File: src/rtl/lotr_pkg.sv
`default_nettype none
// ============================================================================
// Package     : lotr_pkg
// Description : Shared board-level defaults for the input debounce block.
// Revision    : 1.0 - initial release
// ============================================================================
package lotr_pkg;

    localparam int c_DEF_NUM_CH    = 12;
    localparam int c_DEF_DB_CYCLES = 500000;

endpackage
`default_nettype wire

File: src/rtl/io_debounce_ch.sv
`default_nettype none
// ============================================================================
// Module      : io_debounce_ch
// Description : One input channel: 2-flop synchronizer, polarity correction,
//               debounce counter, stable level and single-cycle edge pulses.
// Revision    : 1.0 - initial release
// ============================================================================
module io_debounce_ch
    import lotr_pkg::*;
#(
    parameter int DB_CYCLES = c_DEF_DB_CYCLES,
    parameter int CNT_W     = $clog2(DB_CYCLES + 1)
) (
    input  logic clk,
    input  logic rst,
    input  logic i_raw,
    input  logic i_invert,
    output logic o_stable,
    output logic o_rise,
    output logic o_fall
);

    localparam logic [CNT_W-1:0] c_CNT_LAST = CNT_W'(DB_CYCLES - 1);

    logic             r_sync1;
    logic             r_sync2;
    logic             r_stable;
    logic             r_rise;
    logic             r_fall;
    logic [CNT_W-1:0] r_cnt;

    logic             w_s;
    logic             w_diff;
    logic             w_done;

    // Inverting after the synchronizer makes a mask change look like an
    // ordinary input change, so it is debounced the same way.
    assign w_s    = r_sync2 ^ i_invert;
    assign w_diff = (w_s != r_stable);
    assign w_done = w_diff && (r_cnt == c_CNT_LAST);

    always_ff @(posedge clk) begin
        if (rst) begin
            r_sync1  <= 1'b0;
            r_sync2  <= 1'b0;
            r_stable <= 1'b0;
            r_rise   <= 1'b0;
            r_fall   <= 1'b0;
            r_cnt    <= '0;
        end else begin
            r_sync1 <= i_raw;
            r_sync2 <= r_sync1;
            r_rise  <= w_done &  w_s;
            r_fall  <= w_done & ~w_s;
            if (!w_diff || w_done) begin
                r_cnt <= '0;
            end else begin
                r_cnt <= r_cnt + CNT_W'(1);
            end
            if (w_done) begin
                r_stable <= w_s;
            end
        end
    end

    assign o_stable = r_stable;
    assign o_rise   = r_rise;
    assign o_fall   = r_fall;

endmodule
`default_nettype wire

File: src/rtl/io_debounce_ctrl.sv
`default_nettype none
// ============================================================================
// Module      : io_debounce_ctrl
// Description : Debounces NUM_CH board inputs and latches enabled edge events
//               into sticky bits that drive a single interrupt line.
// Revision    : 1.0 - initial release
// ============================================================================
module io_debounce_ctrl
    import lotr_pkg::*;
#(
    parameter int NUM_CH    = c_DEF_NUM_CH,
    parameter int DB_CYCLES = c_DEF_DB_CYCLES,
    parameter int CNT_W     = $clog2(DB_CYCLES + 1)
) (
    input  logic              QClk,
    input  logic              RstQnnnH,
    input  logic [NUM_CH-1:0] RawIn,
    input  logic [NUM_CH-1:0] InvertMask,
    output logic [NUM_CH-1:0] Stable,
    output logic [NUM_CH-1:0] RiseEvt,
    output logic [NUM_CH-1:0] FallEvt,
    input  logic [NUM_CH-1:0] IrqMaskRise,
    input  logic [NUM_CH-1:0] IrqMaskFall,
    output logic [NUM_CH-1:0] EvtSticky,
    input  logic              ClrValid,
    input  logic [NUM_CH-1:0] ClrMask,
    output logic              IntPending
);

    logic [NUM_CH-1:0] r_sticky;
    logic [NUM_CH-1:0] w_set;
    logic [NUM_CH-1:0] w_clr;

    generate
        for (genvar gi = 0; gi < NUM_CH; gi++) begin : g_ch
            io_debounce_ch #(
                .DB_CYCLES (DB_CYCLES),
                .CNT_W     (CNT_W)
            ) u_ch (
                .clk      (QClk),
                .rst      (RstQnnnH),
                .i_raw    (RawIn[gi]),
                .i_invert (InvertMask[gi]),
                .o_stable (Stable[gi]),
                .o_rise   (RiseEvt[gi]),
                .o_fall   (FallEvt[gi])
            );
        end
    endgenerate

    assign w_set = (RiseEvt & IrqMaskRise) | (FallEvt & IrqMaskFall);
    assign w_clr = ClrMask & {NUM_CH{ClrValid}};

    // A new event arriving with a clear request keeps the bit set.
    always_ff @(posedge QClk) begin
        if (RstQnnnH) begin
            r_sticky <= '0;
        end else begin
            r_sticky <= (r_sticky & ~w_clr) | w_set;
        end
    end

    assign EvtSticky  = r_sticky;
    assign IntPending = |r_sticky;

endmodule
`default_nettype wire

File: config.mk
export PLATFORM = asap7
export DESIGN_NAME = io_debounce_ctrl
export DESIGN_NICKNAME = d
export VERILOG_FILES = /design/src/rtl/lotr_pkg.sv /design/src/rtl/io_debounce_ch.sv /design/src/rtl/io_debounce_ctrl.sv
export SDC_FILE = /design/constraint.sdc
export NUM_CORES = 1
export LEC_CHECK = 0
export BUFFER_PORTS_ARGS = -buffer_cell BUFx2_ASAP7_75t_R
export CAP_MARGIN = 25
export CORE_ASPECT_RATIO = 1.75
export CORE_MARGIN = 2
export CORE_UTILIZATION = 49
export CORNER = WC
export DETAILED_ROUTE_END_ITERATION = 16
export GPL_ROUTABILITY_DRIVEN = 0
export PLACE_DENSITY = 0.81
export SLEW_MARGIN = 0
export SYNTH_ARGS = -nofsm -noshare
export SYNTH_HDL_FRONTEND = slang
export SYNTH_SLANG_ARGS = --single-unit
File: constraint.sdc
# times in ps, capacitances in fF
create_clock -name QClk -period 560 [get_ports QClk]
set_input_delay 112 -clock QClk [delete_from_list [all_inputs] [get_ports QClk]]
set_output_delay 112 -clock QClk [all_outputs]
set_load 5 [all_outputs]
File: asap7_excerpts/config.mk
# Some lines of asap7/config.mk
# The design's config.mk overrides what is set with ?=.
export DONT_USE_CELLS          = *x1p*_ASAP7* *xp*_ASAP7*
export DONT_USE_CELLS          += SDF* ICG*
export PLACE_DENSITY ?= 0.60
export MIN_ROUTING_LAYER       ?= M2
export MIN_CLK_ROUTING_LAYER   ?= M4
export MAX_ROUTING_LAYER       ?= M7
File: asap7_excerpts/tech.lef
# Some lines of asap7/lef/asap7_tech_1x_201209.lef
LAYER M2
  TYPE ROUTING ;
  DIRECTION HORIZONTAL ;
  WIDTH 0.018 ;
  PITCH 0.045 0.036 ;
END M2
LAYER M3
  TYPE ROUTING ;
  DIRECTION VERTICAL ;
  PITCH 0.036 ;
  WIDTH 0.018 ;
END M3
LAYER M4
  TYPE ROUTING ;
  DIRECTION HORIZONTAL ;
  PITCH 0.048 ;
  WIDTH 0.024 ;
END M4
LAYER M5
  TYPE ROUTING ;
  DIRECTION VERTICAL ;
  PITCH 0.048 ;
  WIDTH 0.024 ;
END M5
LAYER M6
  TYPE ROUTING ;
  DIRECTION HORIZONTAL ;
  PITCH 0.064 ;
  WIDTH 0.032 ;
END M6
LAYER M7
  TYPE ROUTING ;
  DIRECTION VERTICAL ;
  PITCH 0.064 ;
  WIDTH 0.032 ;
  TYPE ROUTING ;
  DIRECTION VERTICAL ;
END M7
# Some lines of asap7/lef/asap7sc7p5t_28_R_1x_220121a.lef
SITE asap7sc7p5t
  CLASS CORE ;
  SIZE 0.054 BY 0.270 ;
END asap7sc7p5t
File: asap7_excerpts/setRC.tcl
# Some lines of asap7/setRC.tcl
# kohm/um and fF/um, for estimates until the routed wires are extracted.
set_layer_rc -layer M2 -resistance 4.62311E-02 -capacitance 1.84542E-01
set_layer_rc -layer M3 -resistance 3.63251E-02 -capacitance 1.53955E-01
set_layer_rc -layer M4 -resistance 2.03083E-02 -capacitance 1.89434E-01
set_layer_rc -layer M5 -resistance 1.93005E-02 -capacitance 1.71593E-01
set_layer_rc -layer M6 -resistance 1.18619E-02 -capacitance 1.76146E-01
set_layer_rc -layer M7 -resistance 1.25311E-02 -capacitance 1.47030E-01
set_wire_rc -signal -resistance 3.23151E-02 -capacitance 1.73323E-01
set_wire_rc -clock -resistance 5.13971E-02 -capacitance 1.44549E-01
File: asap7_excerpts/cells.lib
/* An excerpt, not the whole library; the values are those that the flow read. It holds, for a
   selection of cell families, the type with the most instances after synthesis of the first run.
   Some cells of the worst setup path after layout of the first run are included. Delay tables are
   given for some arcs of that path, cut to the rows and columns near its slews and loads. All files
   have the units and conditions of the first. Other cells, attributes and tables are omitted. */
/* asap7/lib/NLDM/asap7sc7p5t_INVBUF_RVT_SS_nldm_220122.lib.gz */
library (asap7sc7p5t_INVBUF_RVT_SS_nldm_211120) {
  delay_model : table_lookup;
  capacitive_load_unit (1,ff);
  leakage_power_unit : "1pW";
  time_unit : "1ps";
  voltage_unit : "1V";
  input_threshold_pct_fall : 50;
  input_threshold_pct_rise : 50;
  nom_temperature : 100;
  nom_voltage : 0.63;
  output_threshold_pct_fall : 50;
  output_threshold_pct_rise : 50;
  slew_lower_threshold_pct_fall : 10;
  slew_lower_threshold_pct_rise : 10;
  slew_upper_threshold_pct_fall : 90;
  slew_upper_threshold_pct_rise : 90;
  operating_conditions (PVT_0P63V_100C) {
    process : 1;
    temperature : 100;
    voltage : 0.63;
  }
  lu_table_template (delay_template_7x7_x1) {
    variable_1 : input_net_transition;
    variable_2 : total_output_net_capacitance;
  }
  cell (BUFx3_ASAP7_75t_R) {
    area : 0.08748;
    pin (Y) {
      direction : output;
      function : "A";
      timing () {
        related_pin : "A";
        timing_sense : positive_unate;
        timing_type : combinational;
        cell_fall (delay_template_7x7_x1) {
          index_1 ("5, 10, 20");
          index_2 ("1.44, 2.88, 5.76");
          values ( \
            "24.8193, 28.1881, 33.8516", \
            "26.432, 29.8185, 35.4588", \
            "30.0864, 33.4763, 39.1304" \
          );
        }
      }
    }
    pin (A) {
      direction : input;
      capacitance : 0.587707;
    }
  }
  cell (INVx1_ASAP7_75t_R) {
    area : 0.04374;
    pin (Y) {
      direction : output;
      function : "!A";
      timing () {
        related_pin : "A";
        timing_sense : negative_unate;
        timing_type : combinational;
        cell_fall (delay_template_7x7_x1) {
          index_1 ("10, 20, 40");
          index_2 ("0.72, 1.44");
          values ( \
            "10.0385, 13.475", \
            "13.3213, 17.2632", \
            "17.9629, 23.5335" \
          );
        }
      }
    }
    pin (A) {
      direction : input;
      capacitance : 0.578766;
    }
  }
}
/* asap7/lib/NLDM/asap7sc7p5t_SEQ_RVT_SS_nldm_220123.lib */
library (asap7sc7p5t_SEQ_RVT_SS_nldm_220123) {
  lu_table_template (delay_template_7x7) {
    variable_1 : input_net_transition;
    variable_2 : total_output_net_capacitance;
  }
  cell (DFFHQNx1_ASAP7_75t_R) {
    area : 0.2916;
    leakage_power () {
      value : 3148.24;
    }
    pin (QN) {
      direction : output;
      function : "IQN";
      timing () {
        related_pin : "CLK";
        timing_sense : non_unate;
        timing_type : rising_edge;
        cell_rise (delay_template_7x7) {
          index_1 ("10, 20, 40");
          index_2 ("0.72, 1.44, 2.88");
          values ( \
            "70.7005, 78.3365, 90.8545", \
            "74.3807, 82.0118, 94.5251", \
            "81.1795, 88.81, 101.323" \
          );
        }
      }
    }
    pin (CLK) {
      direction : input;
      capacitance : 0.446638;
    }
    pin (D) {
      direction : input;
      capacitance : 0.524726;
    }
    ff (IQN,IQNN) {
      clocked_on : "CLK";
      next_state : "!D";
    }
  }
}
/* asap7/lib/NLDM/asap7sc7p5t_SIMPLE_RVT_SS_nldm_211120.lib.gz */
library (asap7sc7p5t_SIMPLE_RVT_SS_nldm_211120) {
  lu_table_template (delay_template_7x7_x1) {
    variable_1 : input_net_transition;
    variable_2 : total_output_net_capacitance;
  }
  cell (AND3x1_ASAP7_75t_R) {
    area : 0.08748;
    leakage_power () {
      value : 1507.8;
    }
    pin (Y) {
      direction : output;
      function : "(A * B * C)";
    }
    pin (A) {
      direction : input;
      capacitance : 0.548668;
    }
    pin (B) {
      direction : input;
      capacitance : 0.511133;
    }
    pin (C) {
      direction : input;
      capacitance : 0.510343;
    }
  }
  cell (AND4x1_ASAP7_75t_R) {
    area : 0.10206;
    pin (Y) {
      direction : output;
      function : "(A * B * C * D)";
      timing () {
        related_pin : "C";
        timing_sense : positive_unate;
        timing_type : combinational;
        cell_rise (delay_template_7x7_x1) {
          index_1 ("20, 40, 80, 160");
          index_2 ("0.72, 1.44");
          values ( \
            "45.9436, 52.4657", \
            "49.8562, 56.3401", \
            "56.5809, 63.245", \
            "67.1989, 74.1178" \
          );
        }
      }
    }
    pin (A) {
      direction : input;
      capacitance : 0.553061;
    }
    pin (B) {
      direction : input;
      capacitance : 0.510941;
    }
    pin (C) {
      direction : input;
      capacitance : 0.507309;
    }
    pin (D) {
      direction : input;
      capacitance : 0.526481;
    }
  }
  cell (AND5x1_ASAP7_75t_R) {
    area : 0.11664;
    pin (Y) {
      direction : output;
      function : "(A * B * C * D * E)";
      timing () {
        related_pin : "E";
        timing_sense : positive_unate;
        timing_type : combinational;
        cell_rise (delay_template_7x7_x1) {
          index_1 ("10, 20, 40, 80");
          index_2 ("5.76, 11.52");
          values ( \
            "92.8957, 130.662", \
            "94.8604, 132.645", \
            "98.1136, 135.908", \
            "103.575, 141.381" \
          );
        }
      }
    }
    pin (A) {
      direction : input;
      capacitance : 0.481024;
    }
    pin (B) {
      direction : input;
      capacitance : 0.433086;
    }
    pin (C) {
      direction : input;
      capacitance : 0.431762;
    }
    pin (D) {
      direction : input;
      capacitance : 0.431474;
    }
    pin (E) {
      direction : input;
      capacitance : 0.469494;
    }
  }
  cell (NAND2x1_ASAP7_75t_R) {
    area : 0.08748;
    leakage_power () {
      value : 1019.9;
    }
    pin (Y) {
      direction : output;
      function : "(!A) + (!B)";
    }
    pin (A) {
      direction : input;
      capacitance : 0.924899;
    }
    pin (B) {
      direction : input;
      capacitance : 0.924444;
    }
  }
}
After elaboration in Yosys (flattened, before gate mapping) --
Index checks and enable logic that the tools add are counted.
Word-level totals: output and inout port bits 49, register bits after elaboration 300, bits of input ports 63
Operators by class: reduce and logical (&&, ||, !) cells 49, eq/ne operators 24, add/sub/neg operators 12, bitwise gates (word level) 55
Operators by type and width (count):
- 19-bit by 1-bit adder with 19-bit output, second input constant | 12
- 19-bit equality test, second input constant | 12
- 12-bit bitwise AND | 4
- 1-bit bitwise AND | 24
- 12-bit bitwise OR | 2
- 2-bit OR reduction | 12
- 1-bit logical AND | 12
- 1-bit zero test | 12
- 1-bit logical OR | 12
- 1-bit inequality test | 12
- 1-bit inverter | 12
- 12-bit inverter | 1
- 12-bit OR reduction | 1
- 1-bit XOR | 12

Depth between registers and ports, before layout --
Gate-level depths: netlist of the first run.
depth in word-level cells 5, gate-level depth with buffers 8

Cells and area by module --
A second synthesis of the first run with hierarchy kept.
Second synthesis, totals: cell total of the unflattened synthesis 1514, area total of the unflattened synthesis 203.056 um2
By module, submodules not included:
- io_debounce_ch (g_ch[0].u_ch ...) | times used 11, cells an instance 120, area an instance 16.125 um2, seq. area each 6.998 um2
- io_debounce_ch (g_ch[9].u_ch) | times used 1, cells an instance 128, area an instance 16.752 um2, seq. area each 6.998 um2
- io_debounce_ctrl | times used 1, cells an instance 66, area an instance 8.923 um2, seq. area each 3.499 um2

Least setup slack after synthesis of the first run --
No wires, ideal clock.
path kind reg2reg, start point register g_ch[1].u_ch.r_cnt[0], end point register g_ch[1].u_ch.r_cnt[17], data required time 532.4 ps, slack 73.9 ps, stages on the path, launching flop included 7, arrival time 458.4 ps, period minus slack after synthesis 486.1 ps, cell sequence DFFHQNx1 OR5x1 BUFx6f OR4x2 OR5x1 XOR2x2 AND2x4
Between the ends: longest elaborated chain between the ends 4
Ends and longest elaborated chain:
- start, declared | RTL line io_debounce_ch.sv:30 | logic [CNT_W-1:0] r_cnt;
- start signal, assigned | RTL line io_debounce_ch.sv:58 | r_cnt <= r_cnt + CNT_W'(1);
- parallel branches: the longest is 4 deep, another holds 19-bit by 1-bit adder with 19-bit output
Parallel ways; which one is timed is not known. A chain may end at the register's enable or synchronous reset.

Worst setup path in the final report of the first run --
start point register r_sticky[1], in the netlist EvtSticky[1], end point output IntPending
Between the ends: longest elaborated chain between the ends 1
Ends and longest elaborated chain:
- start, declared | RTL line io_debounce_ctrl.sv:30 | logic [NUM_CH-1:0] r_sticky;
- start signal, assigned | RTL line io_debounce_ctrl.sv:59 | r_sticky <= (r_sticky & ~w_clr) | w_set;
- 12-bit OR reduction | RTL line io_debounce_ctrl.sv:64 | assign IntPending = |r_sticky;
- end, declared | RTL line io_debounce_ctrl.sv:27 | output logic IntPending
Every way passes these cells.

The excerpt's cells in the synthesized netlist of the first run --
Cells by type:
- DFFHQNx1 | count 300, area 87.480 um2
- AND3x1 | count 183, area 16.009 um2
- NAND2x1 | count 144, area 12.597 um2
- INVx1 | count 87, area 3.805 um2
- AND4x1 | count 32, area 3.266 um2
- BUFx3 | count 12, area 1.050 um2
- AND5x1 | count 10, area 1.166 um2
- other types (26) | count 590, area 62.723 um2
- all cells | count 1358, area 188.097 um2

Cell delays on the worst setup path of the routed design of the first run --
With extracted wires. A load is pins plus wire; the timer also models wire resistance, so a delay can differ from the table's value at that load.
Launch: path kind reg2out, launch clock arrival 120.1 ps
Arc by arc:
- DFFHQNx1 | timing arc CLK to QN, transitions rise to rise, wire delay to the input 0.0 ps, input transition 23.3 ps, fanout 2, output load 1.91 fF, cell delay 87.1 ps
- AND4x1 | timing arc C to Y, transitions rise to rise, wire delay to the input 0.2 ps, input transition 45.9 ps, fanout 1, output load 0.89 fF, cell delay 52.4 ps
- AND5x1 | timing arc E to Y, transitions rise to rise, wire delay to the input 0.1 ps, input transition 25.3 ps, fanout 1, output load 0.60 fF, cell delay 61.9 ps
- AND5x1 | timing arc E to Y, transitions rise to rise, wire delay to the input 0.0 ps, input transition 23.8 ps, fanout 1, output load 0.66 fF, cell delay 62.0 ps
- INVx1 | timing arc A to Y, transitions rise to fall, wire delay to the input 0.0 ps, input transition 24.7 ps, fanout 1, output load 0.65 fF, cell delay 14.0 ps
- BUFx3 | timing arc A to Y, transitions fall to fall, wire delay to the input 0.1 ps, input transition 13.2 ps, fanout 1, output load 5.26 fF, cell delay 35.3 ps
End of the path: arrival time 433.9 ps, data required time 448.0 ps, slack 14.1 ps

==> results of run 1 <==
-- area by class of cell --
cell class | instances | area, sq um | area share
multi-input cells | 896 | 91.02 | 0.4456
well taps | 190 | 5.540 | 0.02712
repair buffers | 128 | 9.419 | 0.04611
clock inverters | 3 | 0.7144 | 0.003497
inverters | 87 | 3.820 | 0.01870
flip-flops and latches | 300 | 87.48 | 0.4282
clock buffers | 24 | 6.284 | 0.03076
-- routing by layer --
layer	vias to the layer above	track usage	part of all wire
M3	414	0.1335	0.50
M2	6120	0.1415	0.41
M4	39	0.01635	0.074
M7	-	0	0
M5	0	0.01230	0.017
M1	4727	-	-
M6	0	0	0
-- state kept, by name, indices dropped and copies added (netlist names) --
register,flops
EvtSticky,12
g_ch.u_ch.o_fall,12
g_ch.u_ch.o_rise,12
g_ch.u_ch.o_stable,12
g_ch.u_ch.r_cnt,228
g_ch.u_ch.r_sync1,12
g_ch.u_ch.r_sync2,12
-- final timing paths --
kind	cells after the start	slack, ps	endpoint
worst max-delay path	5	14	IntPending
worst min-delay path	2	20	g_ch[6].u_ch.r_sync1
worst max register to register	5	77	g_ch[9].u_ch.r_cnt[18]
worst min register to register	1	66	g_ch[11].u_ch.r_sync2
-- logic make-up after synthesis --
| group | count (synthesis) | synth area share |
|---|---|---|
| AOI/OAI and AO/OA | 96 | 0.06007 |
| xor gates and xnor gates | 70 | 0.05984 |
| buffers and inverters | 162 | 0.05100 |
| DFF | 300 | 0.4651 |
| and+or+nand+nor | 730 | 0.3640 |
-- cell usage after synthesis, types with 36 or more instances --
| cell | count | share of area |
|---|---|---|
| DFFHQNx1 | 300 | 0.47 |
| AND3x1 | 183 | 0.085 |
| NAND2x1 | 144 | 0.067 |
| INVx1 | 87 | 0.020 |
| OR3x1 | 83 | 0.039 |
| AND2x2 | 81 | 0.038 |
| BUFx2 | 61 | 0.024 |
| OR2x2 | 57 | 0.027 |
| NOR2x1 | 47 | 0.022 |
| OAI21x1 | 41 | 0.025 |
| XOR2x2 | 40 | 0.034 |
| OR4x1 | 36 | 0.020 |
-- critical path, stage by stage, from the launching register on --
cell	delay, ps
DFFHQNx1	87
AND4x1	52
AND5x1	62
AND5x1	62
INVx1	14
BUFx3	35
-- metrics by stage --
stage                     total power [uW]  setup slack (ps)    util  instances
after detailed placement             564.9             75.97  0.5209       1597
after global routing                 917.6             4.479  0.5402       1628
after floorplan                      556.2             73.93       -       1358
after CTS                            902.8           0.05823  0.5400       1627
final                                896.9             14.12  0.5402       1628
after global placement               564.3             80.96  0.5209       1597
-- power by group through the flow --
stage	sequential, uW	combinational [uW]	clock, uW
after global placement	527	37.0	0
after CTS	510	37.7	355
final	510	37.4	349
after global routing	510	39.2	368
after detailed placement	527	37.5	0
after floorplan	527	29.4	0
-- repair_timing --
action,CTS,global route
setup buffers,3,1
resized for setup,0,1
setup endpoints to repair,1,1
==> results by group, run 1 <==
Die
  • DIE WIDTH: roughly 19 um
  • Die area: between 500 and 600 sq um
  • # IOs: about 110
  • Core Area: about 380 sq um
  • Cell row count: 95
  • Vert. Die Dim: 29.92 um
  • Initial Util: 0.4974

Logic synthesis
  • Mapped cell area: between 150 and 200 sq um
  • Avg Cell Area, Syn: about 0.14 sq um
  • Top_reg_cell synth: DFFHQNx1
  • Sequential element share of the synthesized area: 0.4651
  • Synth Warn #: 1
  • Post-synthesis cell type count: 33
  • Post-Synthesis Cells: approximately 1,400
  • Seq cells post-synth: 300
  • Syn Nets: ~1,400
  • Ys async rst share: 0

Routing
  • DR WL M3: about 1.5 mm
  • Drt drc: 0
  • Routed wl M4: 226 um
  • Final ANT Viol Nets: 0
  • Via count: 11,300
  • Detailed-route wire length per cell: 1.869 um
  • Routed wire length: around 3 mm
  • DRT Pass-1 Iters: 4
  • Initial DRC count: around 340
  • Via density: about 7
  • M2 WL: 1.236 mm

GRT
  • Largest net degree at the start of global routing: 36
  • Vias in the first global route: between 10,000 and 15,000
  • Global router's overall resource usage: 0.06287
  • First-pass GRT wire length: 4.960 mm
  • Global route overflow: 0

Layout
  • Share of layout cells above drive strength 1: 0.2803
  • Most frequent cells in the layout: DFFHQNx1, AND3x1, NAND2x1
  • Final Cell Area: between 200 and 250 sq um
  • Layout area overhead: 8.604%
  • N_diodes: 0
  • Fillers: about 1,800
  • Most common cell after layout, fill and taps aside: DFFHQNx1
  • Nets: ~1,500

Setup path
  • Worst reg2reg startpoint: g_ch[9].u_ch.r_cnt[0]
  • WP data required: roughly 450 ps
  • Worst Setup SP: EvtSticky[1]
  • Setup CP Type: reg -> out
  • CP Data Arrival Time: 434 ps
  • CP max FO: 2
  • Critical path endpoint category: primary output
  • Crit path launch type: flip-flop

Timing
  • Slew Viols, Final: 0
  • Fmax: 1832 MHz
  • Clock skew: ~11 ps
  • Final hold vios: 0
  • Final min period: ~550 ps
  • RSZ-0062 raised after global routing: no
  • Slew @ Worst Pin: 263.6 ps
  • Final setup fails: 0
  • Relative slew slack: 0.1763
  • Final setup TNS: 0 ps
  • Final period utilization: 0.9748
  • Hold Slack: between 15 and 20 ps

CTS
  • CTS H-tree depth: 1
  • CTS clk-pin slew, worst paths: 25 ps
  • Root Driver: BUFx8
  • Clock buffer depth: 3
  • CTS tree: built
  • CTS Hold Bufs: 0
  • Clock latency on the worst-skew pair: ~120 ps
  • CTS Buf Count: 16
  • Clk sinks: 300

Power
  • PwrDens: between 4000 and 5000 nW/um^2
  • Internal power: between 700 and 800 uW
  • Combinational share of power: 0.042
  • Sequential fraction of design power: 0.569
  • Net Sw Power: ~190 uW
  • Sw Ratio: 0.2074
  • Maximum VDD drop: 0.002452 V
  • LEAKAGE: ~2.6 uW
  • Clock share of power: 0.389

Status
  • Status: finished, final reports clean

Placement
  • Post-DP HPWL: 2.277 mm
  • Port Buffers: 111
  • Placed inst area: between 150 and 200 sq um

Job
  • MaxCap Viol Count: 0

Hold path
  • Hold path startpoint: RawIn[6]
  • Hold Path Class: in -> reg
Note: power is estimated with default switching activity, not from simulation.
==> run 2: changes to the inputs <==
--- a/config.mk
+++ b/config.mk
@@ -9,11 +9,11 @@
 export CAP_MARGIN = 25
 export CORE_ASPECT_RATIO = 1.75
 export CORE_MARGIN = 2
-export CORE_UTILIZATION = 49
+export CORE_UTILIZATION = 57
 export CORNER = WC
 export DETAILED_ROUTE_END_ITERATION = 16
 export GPL_ROUTABILITY_DRIVEN = 0
-export PLACE_DENSITY = 0.81
+export PLACE_DENSITY = 0.9
 export SLEW_MARGIN = 0
 export SYNTH_ARGS = -nofsm -noshare
 export SYNTH_HDL_FRONTEND = slang
==> run 2 against run 1 <==
Net effect:
- sequential cell count unchanged
- non-clock buffer count up 1
- setup slack worse by 3.4 ps
- design area down 0.17%
- die area down 12%
- utilization up 8.8 points
- cell count down 0.74%
- routed wire length up 0.66%
- global-route usage up 0.93 points
- clock skew up 3.4 ps
- maximum frequency down 0.61%
- register-to-register slack worse by 4 ps
- highest routed layer unchanged
==> results by group, run 2 (synthesis gave the netlist of run 1 again) <==
Status
  • Status: finished, final reports clean

Hold path
  • Hold path startpoint: RawIn[9]
  • Hold Path Sink: g_ch[9].u_ch.r_sync1
  • WHS Path Cells: 2
  • Hold Path Class: in -> reg

Power
  • Pwr Total: roughly 900 uW
  • LEAKAGE: roughly 2.6 uW
  • Maximum VDD drop: 0.002218 V
  • PwrDens: roughly 4400 nW/um^2

Setup path
  • Setup CP Type: reg -> out
  • Worst Setup SP: EvtSticky[4]
  • CP max FO: 3
  • Setup slack, reg-to-reg: roughly 73 ps
  • Worst R2R Path Depth: 5
  • WP data required: 448 ps
  • Worst reg2reg startpoint: g_ch[4].u_ch.r_cnt[3]
  • Critical path endpoint category: primary output
  • WP buf/inv: 2
  • Crit path launch type: flip-flop
  • Reg-to-Reg End: g_ch[4].u_ch.r_cnt[16]
  • CP most frequent cell: AND5x1
  • CP Data Arrival Time: ~440 ps
  • Critical-path cell list: AND4x1, AND5x1, AND5x1, INVx1, BUFx3
  • Critical path's largest stage delay: about 90 ps
  • Critical Path Slowest Stage Cell: DFFHQNx1
  • Crit path max-delay family: simple AND/OR/NAND/NOR gates

Layout
  • Share of layout cells above drive strength 1: 0.2813
  • Top reg by flops: g_ch.u_ch.r_cnt
  • Register area: a little under 90 sq um
  • Most frequent cells in the layout: DFFHQNx1, AND3x1, NAND2x1
  • Final Cell Area: between 200 and 250 sq um
  • Area of the multi-input gates: between 90 and 100 sq um
  • Nets: 1,493
  • Layout area overhead: 8.417%
  • N_diodes: 0
  • Most common cell after layout, fill and taps aside: DFFHQNx1
  • Max reg flops: ~230
  • Fillers: about 1,500
  • Layout Cells excl Fill: between 1,500 and 2,000

Timing
  • RSZ-0062 raised after global routing: yes
  • Hold Slack: around 14 ps
  • Fmax: around 1800 MHz
  • Clock skew: ~14 ps
  • Final min period: roughly 550 ps
  • Final period utilization: 0.9808
  • Relative slew slack: 0.1617
  • Slew @ Worst Pin: 268.3 ps
  • Final hold vios: 0
  • Slew Viols, Final: 0
  • Setup ws final: approximately 11 ps
  • Final setup fails: 0

Placement
  • Post-DP HPWL: 2.311 mm
  • Port Buffers: approximately 110
  • Placed insts: 1,584
  • Place WS: ~73 ps
  • Placed inst area: ~200 sq um

Die
  • Core Area: 324.6 sq um
  • Cell row count: about 90
  • # IOs: around 110
  • Vert. Die Dim: between 20 and 30 um
  • Die area: about 500 sq um
  • DIE WIDTH: between 15 and 20 um
  • Initial Util: 0.5795

Job
  • MaxCap Viol Count: 0

CTS
  • Root Driver: BUFx8
  • CTS H-tree depth: 1
  • Clock latency on the worst-skew pair: between 100 and 150 ps
  • CTS Buf Count: 16
  • CTS clk-pin slew, worst paths: 32 ps
  • CTS Hold Bufs: 0
  • CTS tree: built
  • Clock buffer depth: 3
  • Clk sinks: 300

Routing
  • Via count: between 10,000 and 15,000
  • DRT Pass-1 Iters: 4
  • Routed wl M4: roughly 260 um
  • Final ANT Viol Nets: 0
  • Top Metal Used: M5
  • Drt drc: 0
  • Via density: approximately 7.0
  • DR WL M3: 1.581 mm
  • M2 WL: 1.168 mm
  • Routed wire length: around 3 mm
  • Initial DRC count: 218
  • Detailed-route wire length per cell: 1.895 um

GRT
  • Global router's overall resource usage: 0.07217
  • Largest net degree at the start of global routing: 46
  • Vias in the first global route: ~11,000
  • First-pass GRT wire length: approximately 5 mm
  • Global route overflow: 0
run 2: cell count changes in the layout (fill, tap and decap cells not counted), sizes merged:
cell | previous run | this run
BUF | 152 | 149
CKINVDC | 2 | 3
INV | 88 | 92
run 2: area by class of cell:
| class | instances | area share |
|---|---|---|
| clock buffer | 20 | 0.02760 |
| clock inverter | 8 | 0.006935 |
| inverter | 87 | 0.01873 |
| multi-input combinational | 896 | 0.4463 |
| sequential | 300 | 0.4290 |
| tap | 176 | 0.02517 |
| timing repair buffer | 129 | 0.04626 |
run 2: report_power, final:
part	switching, uW	internal (uW)
clock network	171	173
logic	18.8	17.2
registers	4.69	504
run 2: worst max-delay path by stage:
stage | to | depth (start not counted)
floorplan | g_ch[1].u_ch.r_cnt[17] | 6
global placement | g_ch[9].u_ch.r_cnt[18] | 5
detailed placement | g_ch[8].u_ch.r_cnt[17] | 5
CTS | IntPending | 5
global route | IntPending | 5
finish | IntPending | 5
run 2: worst reg2reg max path, stage by stage (launching register included):
cell      delay [ps]
DFFHQNx1          93
OR5x1            109
OR5x1            118
OR4x1             81
XNOR2x1           24
AND2x2            33
run 2: layer usage:
metal,global-route usage,vias to the layer above
M7,0,-
M6,0,0
M5,0.01372,0
M4,0.02017,34
M3,0.1583,417
M2,0.1552,6132
M1,-,4730
run 2: metrics by stage:
step | TNS, ps | util
global placement | 0 | 0.6056
detailed placement | 0 | 0.6056
CTS | 0 | 0.6280
floorplan | 0 | -
global route | -0.5502 | 0.6282
finish | 0 | 0.6282
run 2: repair_timing:
action | in CTS | in global routing
endpoints found under the setup margin | 1 | 1
gates resized for setup | 0 | 1
setup buffers | 3 | 1
==> run 3: changes to the inputs <==
--- a/config.mk
+++ b/config.mk
@@ -7,13 +7,16 @@
 export LEC_CHECK = 0
 export BUFFER_PORTS_ARGS = -buffer_cell BUFx2_ASAP7_75t_R
 export CAP_MARGIN = 25
+export CELL_PAD_IN_SITES_DETAIL_PLACEMENT = 1
+export CELL_PAD_IN_SITES_GLOBAL_PLACEMENT = 1
 export CORE_ASPECT_RATIO = 1.75
 export CORE_MARGIN = 2
-export CORE_UTILIZATION = 57
+export CORE_UTILIZATION = 50
 export CORNER = WC
+export CTS_BUF_LIST = BUFx8_ASAP7_75t_R
 export DETAILED_ROUTE_END_ITERATION = 16
 export GPL_ROUTABILITY_DRIVEN = 0
-export PLACE_DENSITY = 0.9
+export PLACE_DENSITY = 0.95
 export SLEW_MARGIN = 0
 export SYNTH_ARGS = -nofsm -noshare
 export SYNTH_HDL_FRONTEND = slang
==> run 3 against run 2 <==
Net effect:
- die area grew 11%
- non-clock buffer count shrank 1
- clock power grew 8.7%
- cell count grew 2.5%
- total power grew 3.4%
- critical path depth is the same
- critical endpoint unchanged
==> results by group, run 3 (synthesis gave the netlist of run 1 again) <==
Status
  • Status: finished, final reports clean

Routing
  • Drt drc: 0
  • Initial DRC count: 207
  • M2 WL: 1.302 mm
  • Via count: 11,670
  • DR WL M3: roughly 1.9 mm
  • Final ANT Viol Nets: 0
  • Routed wire length: 3.582 mm
  • Routed wl M4: 296 um
  • Detailed-route wire length per cell: roughly 2.2 um
  • DRT Pass-1 Iters: 4
  • Via density: a little over 7

Die
  • Cell row count: 94
  • DIE WIDTH: around 19 um
  • Initial Util: 0.5083
  • Die area: 553.4 sq um
  • Core Area: ~370 sq um
  • Vert. Die Dim: slightly below 30 um
  • # IOs: approximately 110

CTS
  • CTS Buf Count: 34
  • CTS H-tree depth: 2
  • Clock buffer depth: 3
  • CTS Hold Bufs: 0
  • CTS tree: built
  • CTS clk-pin slew, worst paths: between 20 and 25 ps
  • Clk sinks: 300
  • Root Driver: BUFx8
  • Clock latency on the worst-skew pair: around 110 ps

Job
  • MaxCap Viol Count: 0

Layout
  • Nets: 1,510
  • Max reg flops: between 200 and 250
  • Most frequent cells in the layout: DFFHQNx1, AND3x1, NAND2x1
  • Most common cell after layout, fill and taps aside: DFFHQNx1
  • Share of layout cells above drive strength 1: 0.2873
  • Layout area overhead: 9.201%
  • N_diodes: 0
  • Top reg by flops: g_ch.u_ch.r_cnt

Timing
  • RSZ-0062 raised after global routing: no
  • Final period utilization: 0.9658
  • Slew @ Worst Pin: between 200 and 300 ps
  • Final min period: between 500 and 600 ps
  • Final hold vios: 0
  • Final setup fails: 0
  • Slew Viols, Final: 0
  • Relative slew slack: 0.1690
  • Setup ws final: 19.17 ps
  • Final setup TNS: 0 ps
  • Fmax: 1849 MHz
  • Clock skew: around 8.0 ps

Power
  • LEAKAGE: 2.585 uW
  • PwrDens: 4492 nW/um^2
  • Maximum VDD drop: ~0.0017 V

GRT
  • Global route overflow: 0
  • First-pass GRT wire length: between 5 and 6 mm
  • Largest net degree at the start of global routing: 36
  • Vias in the first global route: between 10,000 and 15,000
  • Global router's overall resource usage: 0.07613

Setup path
  • Critical Path Slowest Stage Cell: DFFHQNx1
  • Crit path launch type: flip-flop
  • CP max FO: 3
  • CP most frequent cell: AND5x1
  • Setup CP Type: reg -> out
  • Critical path's largest stage delay: about 88 ps
  • CP Data Arrival Time: about 430 ps
  • Critical path endpoint category: primary output
  • Critical-path cell list: AND4x1, AND5x1, AND5x1, INVx1, BUFx3
  • WP data required: approximately 450 ps

Placement
  • Post-DP HPWL: 2.594 mm
  • Port Buffers: between 100 and 150
  • Place WS: 70.39 ps

Hold path
  • Hold Path Class: in -> reg
## run 3: cell types whose count changed in the layout (fill, tap and decap cells not counted), sizes merged
cell     previous run  this run
INV                92       102
BUF               149       171
CKINVDC             3         0
## run 3: final timing paths
path                         start                endpoint  slack, ps  cells after the start
min reg2reg   g_ch[6].u_ch.r_sync1    g_ch[6].u_ch.r_sync2         70                      1
min                       RawIn[1]    g_ch[1].u_ch.r_sync1         27                      2
max                   EvtSticky[4]              IntPending         19                      5
max reg2reg  g_ch[9].u_ch.r_cnt[0]  g_ch[9].u_ch.r_cnt[18]         70                      5
## run 3: per-stage QoR
stage / util / cell area [sq um] / power [uW] / cells / hold slack (ps)
final: 0.5551 / 205.4 / 922.6 / 1657 / 26.94
after global routing: 0.5551 / 205.4 / 945.1 / 1657 / 18.52
after CTS: 0.5546 / 205.2 / 927.2 / 1655 / 21.25
after detailed placement: 0.5320 / 196.9 / 565.3 / 1595 / 72.80
after global placement: 0.5320 / 196.9 / 564.3 / 1595 / 71.72
after floorplan: - / 188.1 / 556.2 / 1358 / 71.70
## run 3: area by class of cell
| class | instances | area, sq um |
|---|---|---|
| Inverter | 87 | 3.820 |
| Clock inverter | 15 | 0.7144 |
| Sequential cell | 300 | 87.48 |
| Timing Repair Buffer | 128 | 9.360 |
| Multi-Input combinational cell | 896 | 91.02 |
| Clock buffer | 43 | 7.523 |
| Fill cell | 2414 | 164.6 |
| Tap cell | 188 | 5.482 |
## run 3: report_power, final
group	switching [uW]	internal, uW	total, uW
combinational	19.5	17.1	38.2
sequential	4.75	505	511
clock	167	207	374
## run 3: timing repair
item                                    in CTS  in global routing
endpoints found under the setup margin       1                  1
setup buffers                                2                  2
cloned                                       0                  0
pin swaps                                    0                  0
gates resized for setup                      0                  1
## run 3: metal layers
metal	GRT usage	part of all wire	vias up
M7	0	0	-
M6	0	0	0
M5	0.01688	0.021	0
M4	0.02635	0.083	63
M3	0.1735	0.53	410
M2	0.1494	0.36	6416
M1	-	-	4777
## run 3: critical path: cells and delay by family (launching register included)
family	cells	cell delay, ps
AND/OR/NAND/NOR	3	176
flip-flops	1	88
buffers and inverters	2	51
